[config.mk]
export PLATFORM = asap7
export DESIGN_NAME = tohost_monitor
export DESIGN_NICKNAME = d
export VERILOG_FILES = /design/src/rtl/tohost_monitor.sv
export SDC_FILE = /design/constraint.sdc
export NUM_CORES = 1
export LEC_CHECK = 0
export BUFFER_PORTS_ARGS = -buffer_cell BUFx2_ASAP7_75t_R
export CAP_MARGIN = 15
export CORE_ASPECT_RATIO = 1.2
export CORE_MARGIN = 1
export CORE_UTILIZATION = 45
export CORNER = TC
export DETAILED_ROUTE_END_ITERATION = 7
export PLACE_DENSITY = 0.81
export SYNTH_ARGS = -nofsm -noshare
export SYNTH_HDL_FRONTEND = slang
export SYNTH_SLANG_ARGS = --single-unit
[constraint.sdc]
# times in ps, capacitances in fF
create_clock -name clk -period 410 [get_ports clk]
set_input_delay 41 -clock clk [delete_from_list [all_inputs] [get_ports clk]]
set_output_delay 41 -clock clk [all_outputs]
set_load 5 [all_outputs]
[src/rtl/tohost_monitor.sv]
// tohost_monitor: riscv-tests tohost responder with watchdog.
// Ports: clk/rst; req_* bus in; req_ready/rsp_* bus out; done/pass/fail_testnum/timeout/cycle_count status.
module tohost_monitor #(
    parameter logic [31:0] TOHOST_ADDR = 32'h0000_1000,
    parameter logic [31:0] STATUS_ADDR = 32'h0000_1008,
    parameter int unsigned TIMEOUT     = 5000
) (
    input  logic        clk,
    input  logic        rst,
    input  logic        req_valid,
    input  logic        req_we,
    input  logic [31:0] req_addr,
    input  logic [31:0] req_wdata,
    output logic        req_ready,
    output logic        rsp_valid,
    output logic [31:0] rsp_rdata,
    output logic        done,
    output logic        pass,
    output logic [30:0] fail_testnum,
    output logic        timeout,
    output logic [31:0] cycle_count
);

    localparam logic [1:0] S_RUN     = 2'd0;
    localparam logic [1:0] S_PASS    = 2'd1;
    localparam logic [1:0] S_FAIL    = 2'd2;
    localparam logic [1:0] S_TIMEOUT = 2'd3;

    localparam logic [31:0] LAST = 32'(TIMEOUT - 1);

    logic [1:0]  state;
    logic [31:0] tohost_q;
    logic [31:0] rd_next;
    logic [31:0] status_word;
    logic        acc;
    logic        load;
    logic        hit_tohost;
    logic        hit_status;
    logic        running;
    logic        st_tohost;
    logic        term_store;
    logic        unused_addr;

    // Byte offset within the word is irrelevant to the decode.
    assign unused_addr = ^req_addr[1:0];

    // No wait states: everything outside reset is accepted at once.
    assign req_ready = !rst;

    assign acc        = req_valid && req_ready;
    assign load       = acc && !req_we;
    assign hit_tohost = req_addr[31:2] == TOHOST_ADDR[31:2];
    assign hit_status = req_addr[31:2] == STATUS_ADDR[31:2];
    assign running    = state == S_RUN;
    assign st_tohost  = acc && req_we && hit_tohost && running;
    assign term_store = st_tohost && req_wdata[0];

    assign status_word = {fail_testnum[28:0], timeout, pass, done};

    always_comb begin
        rd_next = '0;
        unique case (1'b1)
            hit_tohost: rd_next = tohost_q;
            hit_status: rd_next = status_word;
            default:    rd_next = '0;
        endcase
    end

    always_ff @(posedge clk) begin
        if (rst) begin
            state        <= S_RUN;
            tohost_q     <= '0;
            rsp_valid    <= 1'b0;
            rsp_rdata    <= '0;
            done         <= 1'b0;
            pass         <= 1'b0;
            fail_testnum <= '0;
            timeout      <= 1'b0;
            cycle_count  <= '0;
        end else begin
            rsp_valid <= load;
            if (load)
                rsp_rdata <= rd_next;

            if (running) begin
                // The terminating cycle itself still counts as a RUN cycle.
                cycle_count <= cycle_count + 32'd1;
                if (st_tohost)
                    tohost_q <= req_wdata;
                // A terminating store beats a watchdog expiry in the same cycle.
                if (term_store && req_wdata == 32'd1) begin
                    state <= S_PASS;
                    done  <= 1'b1;
                    pass  <= 1'b1;
                end else if (term_store) begin
                    state        <= S_FAIL;
                    done         <= 1'b1;
                    fail_testnum <= req_wdata[31:1];
                end else if (cycle_count == LAST) begin
                    state   <= S_TIMEOUT;
                    done    <= 1'b1;
                    timeout <= 1'b1;
                end
            end
        end
    end

endmodule

==> results of run 1 <==
state kept, by name (all words and copies together), names as in the netlist:
register and count:
cycle_count 32, rsp_rdata 32, tohost_q 32, fail_testnum 31
state 2, done 1, pass 1, rsp_valid 1
timeout 1
synthesized netlist by cell type (all sizes together), types with 11 or more instances:
library cell and count:
OAI22 32, BUF 50, AND3 17, OA21 34
INV 141, DFFHQN 133, OAI21 11, OR5 11
NOR2 17, OR4 27, OR3 46, OA211 67
AO21 65
logic make-up (layout without fill, tap and decap cells):
group,after synthesis,after routing,share of synthesized area [%]
DFF,133,133,43.36
buffers and inverters,191,383,11.36
AOI/OAI and AO/OA,216,216,26.76
and+or+nand+nor,159,159,16.72
xor gates and xnor gates,10,10,1.793
per-layer routing:
layer,vias up,track usage [%]
M3,518,20.99
M7,-,0
M6,0,0
M1,2807,-
M4,93,4.043
M5,0,2.643
M2,3806,21.44
power by group:
group / switching [uW] / total [uW] / internal [uW]
logic: 43.4 / 77.8 / 34.4
clock network: 183 / 492 / 309
registers: 3.21 / 398 / 394
total: 229 / 967 / 738
layout make-up:
class	count	area (um^2)
clock buffer	23	5.628
fill	957	81.27
timing repair buffer	210	15.83
tap	112	3.266
multi-input combinational	385	40.50
inverter	141	6.197
sequential	133	38.78
clock inverter	9	2.027
final timing paths:
kind,end,startpoint,cells after the start
worst max-delay path,cycle_count[30]$_SDFFE_PP0P_,cycle_count[9]$_SDFFE_PP0P_,5
worst min-delay path,cycle_count[11]$_SDFFE_PP0P_,rst,3
worst max register to register,cycle_count[30]$_SDFFE_PP0P_,cycle_count[9]$_SDFFE_PP0P_,5
worst min register to register,cycle_count[30]$_SDFFE_PP0P_,cycle_count[30]$_SDFFE_PP0P_,1
through the flow:
step	hold slack, ps	std cells
2_1_floorplan	56.63	709
3_3_place_gp	60.87	948
3_5_place_dp	61.53	948
4_1_cts	4.930	1013
5_1_grt	2.931	1013
6_report	6.341	1013
worst max-delay path, cell delays in order (launching register included):
cell and delay, ps:
DFFHQNx1 72, OR3x1 53, OR3x1 55, OR3x1 82
OR4x1 56, AOI21x1 15
timing repair:
| action | in CTS | in global routing |
|---|---|---|
| hold buffers | 33 | 0 |
| hold endpoints to repair | 37 | 0 |
| setup buffers | 0 | 0 |
==> reports/qor.txt, run 1 <==
Place WS -> 58.56 ps
GRT overflow -> 0
status -> completed
Core Box Area -> 193.5 um^2
Final GP Congestion -> 0.5440
DRT Pass-1 Iters -> 4
Max Clock Freq -> 2849 MHz
setup TNS -> 0 ps
TritonCTS Sinks -> 133
cell at the root of the clock tree -> BUFx4
Netlist cell types -> 26
Lkg Pwr -> 0.1103 uW
clock-pin slew on the worst setup and hold paths -> 17 ps
first-pass GRT wire length -> 3369 um
Setup crit end kind -> flop
routed wl M4 -> 236 um
vias in the first global route -> 6849
htree depth -> 4
Crit Path Category -> flop to flop
uppermost routed layer -> M5
Core Util, Final -> 58.00%
max-slew violation count -> 0
Synth-to-Final Area Change -> 25.48%
Mapped Area -> 89.45 um^2
Max-slew headroom -> 28.38%
most frequent cells in the layout -> 199 x BUFx2, 140 x INVx1, 133 x DFFHQNx1
RSZ-0062 raised after global routing -> false
Power Dens Cells -> 8616 mW/mm^2
Tightest Pin Transition -> 229.2 ps
Max Cap Viol -> 0
register area share after synthesis -> 43.36%
antenna cells -> 0
largest area contributor in the netlist -> DFFHQNx1
syn avg cell area -> 0.1262 um^2
total CTS buffers -> 17
Die H -> 17.44 um
Via Count -> 7224
share of layout cells above drive strength 1 -> 41.62%
num ports -> 168
min-delay worst type -> primary input to flop
net count after synthesis -> 777
Initial Util -> 46.22%
drt initial violations -> 199
finished layout cell area -> 112.2 um^2
Tcrit/Tclk final -> 85.62%
DR WL/cell -> 2.126 um
Mapped Cells -> 709
FFs w/ async S/R, synth -> 0%
pin count of the biggest net entering global routing -> 127
routed length on M2 -> 784 um
R2R setup slack -> 59 ps
yosys warns -> 1
clock tree buffer depth -> 2
FP Rows -> 56
GRT Total Usage -> 10.10%
post-CTS sizing -> 0
commonest non-fill, non-tap cell in the layout -> BUFx2
WL final -> 2154 um
synth top area cells -> DFFHQNx1 43%, OA211x2 8.7%, INVx1 6.9%
placed standard-cell area -> 102.2 um^2
Via density -> 7.131
Startpoint Class -> flop
CP max FO -> 15
final worst slack -> 58.97 ps
Tmin final -> 351.0 ps
Synth top area share -> 43.36%
nets -> 956
DIE AREA -> 259.4 um^2
arrival time worst endpoint -> 420 ps
I/O Buffers -> 165
final antenna-violating net count -> 0
Die Wd -> 14.87 um
DRC viols -> 0
Post-synth top flop -> DFFHQNx1
total power -> 967.1 uW
VDD IR max -> 3.401 mV
sum of net half-perimeters after detailed placement -> 1419 um
worst-skew pair later-pin latency -> 85 ps
final hold violations -> 0
setup violators final -> 0
synthesis-stage register bit count -> 133
TritonCTS clock tree -> built
M3 WL -> 1063 um
Clock Skew -> 5.789 ps
worst path required time -> 479 ps
Note: power is estimated with default switching activity, not from simulation.
==> run 2, diff against run 1 <==
Settings changed: GPL_TIMING_DRIVEN set to 0.
==> reports/qor.txt, run 2 (same netlist as run 1, synthesis figures left out) <==
Max Cap Viol -> 0 (unchanged)
DIE AREA -> 259.4 um^2 (unchanged)
placed insts -> 986 (was 948)
I/O Buffers -> 165 (unchanged)
CP max FO -> 10 (was 15)
Initial Util -> 46.22% (unchanged)
RR Startpoint -> cycle_count[9]$_SDFFE_PP0P_ (unchanged)
final worst slack -> 66.12 ps (was 58.97 ps)
Die Wd -> 14.87 um (unchanged)
arrival time worst endpoint -> 413 ps (was 420 ps)
Via density -> 7.029 (was 7.131)
Tmin final -> 343.9 ps (was 351.0 ps)
num ports -> 168 (unchanged)
drt initial violations -> 120 (was 199)
GRT Total Usage -> 10.22% (was 10.10%)
setup violators final -> 0 (unchanged)
Clock Skew -> 5.197 ps (was 5.789 ps)
Synth-to-Final Area Change -> 26.77% (was 25.48%)
fill count -> 967 (was 957)
total CTS buffers -> 17 (unchanged)
RSZ-0062 raised after global routing -> false (unchanged)
total power -> 948.0 uW (was 967.1 uW)
WL final -> 2185 um (was 2154 um)
vias in the first global route -> 6914 (was 6849)
critical path launch point -> cycle_count[9]$_SDFFE_PP0P_ (unchanged)
FF+latch area -> 38.78 um^2 (unchanged)
Max-slew headroom -> 76.14% (was 28.38%)
most frequent cells in the layout -> 236 x BUFx2, 141 x INVx1, 133 x DFFHQNx1 (was 199 x BUFx2, 140 x INVx1, 133 x DFFHQNx1)
pin count of the biggest net entering global routing -> 17 (was 127)
share of layout cells above drive strength 1 -> 43.76% (was 41.62%)
Startpoint Class -> flop (unchanged)
VDD IR max -> 2.720 mV (was 3.401 mV)
worst path required time -> 480 ps (was 479 ps)
min-delay worst type -> primary input to flop (unchanged)
sum of net half-perimeters after detailed placement -> 1620 um (was 1419 um)
max-slew violation count -> 0 (unchanged)
Max Clock Freq -> 2908 MHz (was 2849 MHz)
cell at the root of the clock tree -> BUFx4 (unchanged)
GRT overflow -> 0 (unchanged)
clock tree buffer depth -> 2 (unchanged)
Setup crit end kind -> flop (unchanged)
biggest regs -> cycle_count: 32 flops, rsp_rdata: 32 flops, tohost_q: 32 flops (unchanged)
worst-skew pair later-pin latency -> 84 ps (was 85 ps)
Core Box Area -> 193.5 um^2 (unchanged)
first-pass GRT wire length -> 3405 um (was 3369 um)
final antenna-violating net count -> 0 (unchanged)
Die H -> 17.44 um (unchanged)
DRT Pass-1 Iters -> 4 (unchanged)
Tcrit/Tclk final -> 83.87% (was 85.62%)
Tightest Pin Transition -> 76.36 ps (was 229.2 ps)
Place WS -> 66.19 ps (was 58.56 ps)
antenna cells -> 0 (unchanged)
Final GP Congestion -> 0.5547 (was 0.5440)
multi-input logic area -> 40.50 um^2 (unchanged)
commonest non-fill, non-tap cell in the layout -> BUFx2 (unchanged)
FP Rows -> 56 (unchanged)
final hold violations -> 0 (unchanged)
nets -> 993 (was 956)
TritonCTS clock tree -> built (unchanged)
Via Count -> 7373 (was 7224)
Crit Path Category -> flop to flop (unchanged)
hold_sp -> rst (unchanged)
Final Non-Filler Cells -> 1049 (was 1013)
Post-CTS Repair Setup Buffers -> 0 (unchanged)
htree depth -> 4 (unchanged)
DRC viols -> 0 (unchanged)
setup TNS -> 0 ps (unchanged)
DR WL/cell -> 2.083 um (was 2.126 um)
TritonCTS Sinks -> 133 (unchanged)
Power Dens Cells -> 8361 mW/mm^2 (was 8616 mW/mm^2)
clock-pin slew on the worst setup and hold paths -> 15 ps (was 17 ps)
status -> completed (unchanged)
Lkg Pwr -> 0.1135 uW (was 0.1103 uW)
[run 2: cell types whose count changed in the layout (fill, tap and decap cells not counted), moves of 3 or more]
cell / previous run / this run
BUFx10: 16 / 19
CKINVDCx5p33: 5 / 0
BUFx2: 199 / 236
BUFx6f: 6 / 3
BUFx3: 6 / 9
[run 2: area by class of cell]
class                   instances  area share (%)
flip-flops and latches        133           34.20
plain buffers                  50           3.523
inverters                     141           5.439
well taps                     112           2.880
multi-input cells             385           35.72
clock buffers                  25           5.118
repair buffers                197           12.67
clock inverters                 6          0.4500
[run 2: worst max-delay path, stage by stage, from the launching register on]
cell	delay [ps]
DFFHQNx1	72
OR3x1	53
OR3x1	55
OR3x1	55
BUFx2	46
OAI21x1	20
AND3x1	26
[run 2: metal layers]
metal	up-vias	track usage [%]	wire length, um
M7	-	0	0
M6	0	0	0
M5	0	2.785	72
M4	93	4.013	238
M3	528	21.20	1067
M2	3872	21.73	805
M1	2880	-	-
[run 2: path summary, 6_finish.rpt]
check / end / slack (ps) / depth (start not counted)
worst max-delay path: cycle_count[31]$_SDFFE_PP0P_ / 66 / 6
worst min-delay path: done$_SDFFE_PP0P_ / 4 / 3
worst max register to register: cycle_count[31]$_SDFFE_PP0P_ / 66 / 6
worst min register to register: cycle_count[30]$_SDFFE_PP0P_ / 63 / 1
[run 2: power by group]
part / switching [uW] / internal (uW) / total, uW
clock: 162 / 307 / 469
sequential: 3.19 / 395 / 399
combinational: 44.6 / 35.8 / 80.4
total: 210 / 738 / 948
[run 2: stage by stage]
step	instance area, um^2	utilization [%]	hold WS [ps]
6_report	113.4	58.60	3.820
5_1_grt	113.4	58.60	1.524
4_1_cts	113.4	58.60	3.048
3_5_place_dp	104.7	54.13	61.44
3_3_place_gp	104.7	54.13	60.10
2_1_floorplan	89.45	-	56.63
[run 2: repair_timing]
item	in CTS	in global routing
hold buffers	32	0
resized for setup	0	0
hold endpoints to repair	32	0
==> run 3, diff against run 2 <==
Clock period 410 ps to 320 ps, I/O delays scaled along.
==> reports/qor.txt, run 3 (same netlist as run 1, synthesis figures left out) <==
Core Box Area -> 193.5 um^2 (unchanged)
Clock Skew -> 5.565 ps (was 5.197 ps)
VDD IR max -> 3.529 mV (was 2.720 mV)
DIE AREA -> 259.4 um^2 (unchanged)
CP top delay family -> simple AND/OR/NAND/NOR gates (unchanged)
critical path's slowest cell -> OR5x2 (was DFFHQNx1)
DR WL/cell -> 2.065 um (was 2.083 um)
htree depth -> 4 (unchanged)
TritonCTS Sinks -> 133 (unchanged)
setup TNS -> 0 ps (unchanged)
vias in the first global route -> 7032 (was 6914)
Max Cap Viol -> 0 (unchanged)
I/O Buffers -> 165 (unchanged)
clock tree buffer depth -> 2 (unchanged)
Int Pwr -> 950.2 uW (was 738.1 uW)
commonest non-fill, non-tap cell in the layout -> BUFx2 (unchanged)
worst-skew pair later-pin latency -> 85 ps (was 84 ps)
Max Clock Freq -> 3175 MHz (was 2908 MHz)
GRT Total Usage -> 10.36% (was 10.22%)
Lkg Pwr -> 0.1168 uW (was 0.1135 uW)
Initial Util -> 46.22% (unchanged)
RSZ-0062 raised after global routing -> true (was false)
biggest regs -> cycle_count: 32 flops, rsp_rdata: 32 flops, tohost_q: 32 flops (unchanged)
Die H -> 17.44 um (unchanged)
final hold violations -> 0 (unchanged)
Tcrit/Tclk final -> 98.42% (was 83.87%)
sum of net half-perimeters after detailed placement -> 1620 um (unchanged)
CP Buf/Inv Count -> 1 (unchanged)
setup violators final -> 0 (unchanged)
Via density -> 6.884 (was 7.029)
DRT Pass-1 Iters -> 4 (unchanged)
worst reg2reg path depth -> 6 (unchanged)
num ports -> 168 (unchanged)
antenna cells -> 0 (unchanged)
crit-path max cell delay -> 67 ps (was 72 ps)
Setup crit end kind -> flop (unchanged)
fill count -> 944 (was 967)
Final GP Congestion -> 0.5547 (unchanged)
Psw -> 271.9 uW (was 209.8 uW)
worst path required time -> 397 ps (was 480 ps)
clock-pin slew on the worst setup and hold paths -> 16 ps (was 15 ps)
Reg power frac -> 41.7% (was 42.0%)
Via Count -> 7435 (was 7373)
Power Dens Cells -> 10550 mW/mm^2 (was 8361 mW/mm^2)
total CTS buffers -> 17 (unchanged)
share of layout cells above drive strength 1 -> 46.07% (was 43.76%)
TritonCTS clock tree -> built (unchanged)
WHS Path Cells -> 3 (unchanged)
clock power share -> 49.3% (was 49.5%)
Crit Path Category -> flop to flop (unchanged)
WL final -> 2230 um (was 2185 um)
final antenna-violating net count -> 0 (unchanged)
max-slew violation count -> 0 (unchanged)
nets -> 1024 (was 993)
arrival time worst endpoint -> 392 ps (was 413 ps)
critical path, cell by cell -> NAND2x1 > OR5x1 > OR5x2 > BUFx6f > OR3x1 > OA211x2 (was OR3x1 > OR3x1 > OR3x1 > BUFx2 > OAI21x1 > AND3x1)
DRC viols -> 0 (unchanged)
drt initial violations -> 121 (was 120)
Final Non-Filler Cells -> 1080 (was 1049)
FP Rows -> 56 (unchanged)
first-pass GRT wire length -> 3460 um (was 3405 um)
Sw Ratio -> 22.24% (was 22.13%)
pin count of the biggest net entering global routing -> 17 (unchanged)
CP max FO -> 10 (unchanged)
most frequent cells in the layout -> 259 x BUFx2, 140 x INVx1, 133 x DFFHQNx1 (was 236 x BUFx2, 141 x INVx1, 133 x DFFHQNx1)
min-delay worst type -> primary input to flop (unchanged)
GRT overflow -> 0 (unchanged)
status -> completed (unchanged)
placed insts -> 986 (unchanged)
Tightest Pin Transition -> 74.10 ps (was 76.36 ps)
Stages on worst setup path -> 6 (unchanged)
cell at the root of the clock tree -> BUFx4 (unchanged)
Tmin final -> 314.9 ps (was 343.9 ps)
Logic pwr share -> 9.0% (was 8.5%)
Startpoint Class -> flop (unchanged)
Max-slew headroom -> 76.85% (was 76.14%)
Die Wd -> 14.87 um (unchanged)
Synth-to-Final Area Change -> 29.55% (was 26.77%)
run 3: final cells by class:
type                            instances  area (um^2)  share of cell area [%]
Buffer                                 50        4.010                   3.460
Sequential cell                       133        38.78                   33.47
Multi-Input combinational cell        385        40.61                   35.04
Inverter                              141        6.182                   5.335
Clock buffer                           25        5.803                   5.008
Tap cell                              112        3.266                   2.818
Clock inverter                          6       0.5103                  0.4404
Timing Repair Buffer                  228        16.72                   14.43
run 3: layer usage:
layer | global-route usage (%) | wire, um | up-vias
M2 | 21.92 | 794 | 3849
M6 | 0 | 0 | 0
M1 | - | - | 2942
M3 | 21.75 | 1120 | 552
M7 | 0 | 0 | -
M5 | 2.754 | 70 | 0
M4 | 3.923 | 245 | 92
run 3: stage by stage:
stage	area, um^2	setup slack (ps)	power [uW]	utilization [%]	hold slack, ps
2_1_floorplan	89.45	4.604	584.8	-	51.40
3_3_place_gp	104.7	-19.20	621.4	54.13	60.10
3_5_place_dp	104.7	-22.20	622.0	54.13	61.44
4_1_cts	114.7	0.008243	1221	59.26	0.1377
5_1_grt	115.9	-0.3186	1242	59.89	0.1130
6_report	115.9	5.066	1222	59.89	2.514
run 3: final timing paths:
path / startpoint / slack [ps] / endpoint
hold reg to reg: cycle_count[30]$_SDFFE_PP0P_ / 63 / cycle_count[30]$_SDFFE_PP0P_
hold / removal: req_wdata[31] / 3 / tohost_q[31]$_SDFFE_PP0P_
setup / recovery: state[0]$_SDFFE_PP0P_ / 5 / fail_testnum[23]$_SDFFE_PP0P_
setup reg to reg: state[0]$_SDFFE_PP0P_ / 5 / fail_testnum[23]$_SDFFE_PP0P_
run 3: power by group through the flow:
stage / registers, uW / logic [uW] / clock network (uW)
floorplan: 525 / 59.4 / 0
global placement: 526 / 95.6 / 0
detailed placement: 526 / 96.1 / 0
CTS: 510 / 108 / 603
global route: 509 / 115 / 618
finish: 510 / 110 / 602
run 3: what timing repair did:
action / 4_1_cts / 5_1_grt
hold buffers: 43 / 13
setup endpoints to repair: 8 / 36
resized for setup: 3 / 3
pin swaps: 0 / 1
setup buffers: 5 / 2
hold endpoints to repair: 40 / 13
run 3: worst register-to-register path, delay by kind of cell, from the launching register on:
kind / cells / stage delay (ps)
AOI/OAI and AO/OA: 1 / 36
buffers and inverters: 1 / 33
DFF: 1 / 62
and+or+nand+nor: 4 / 178
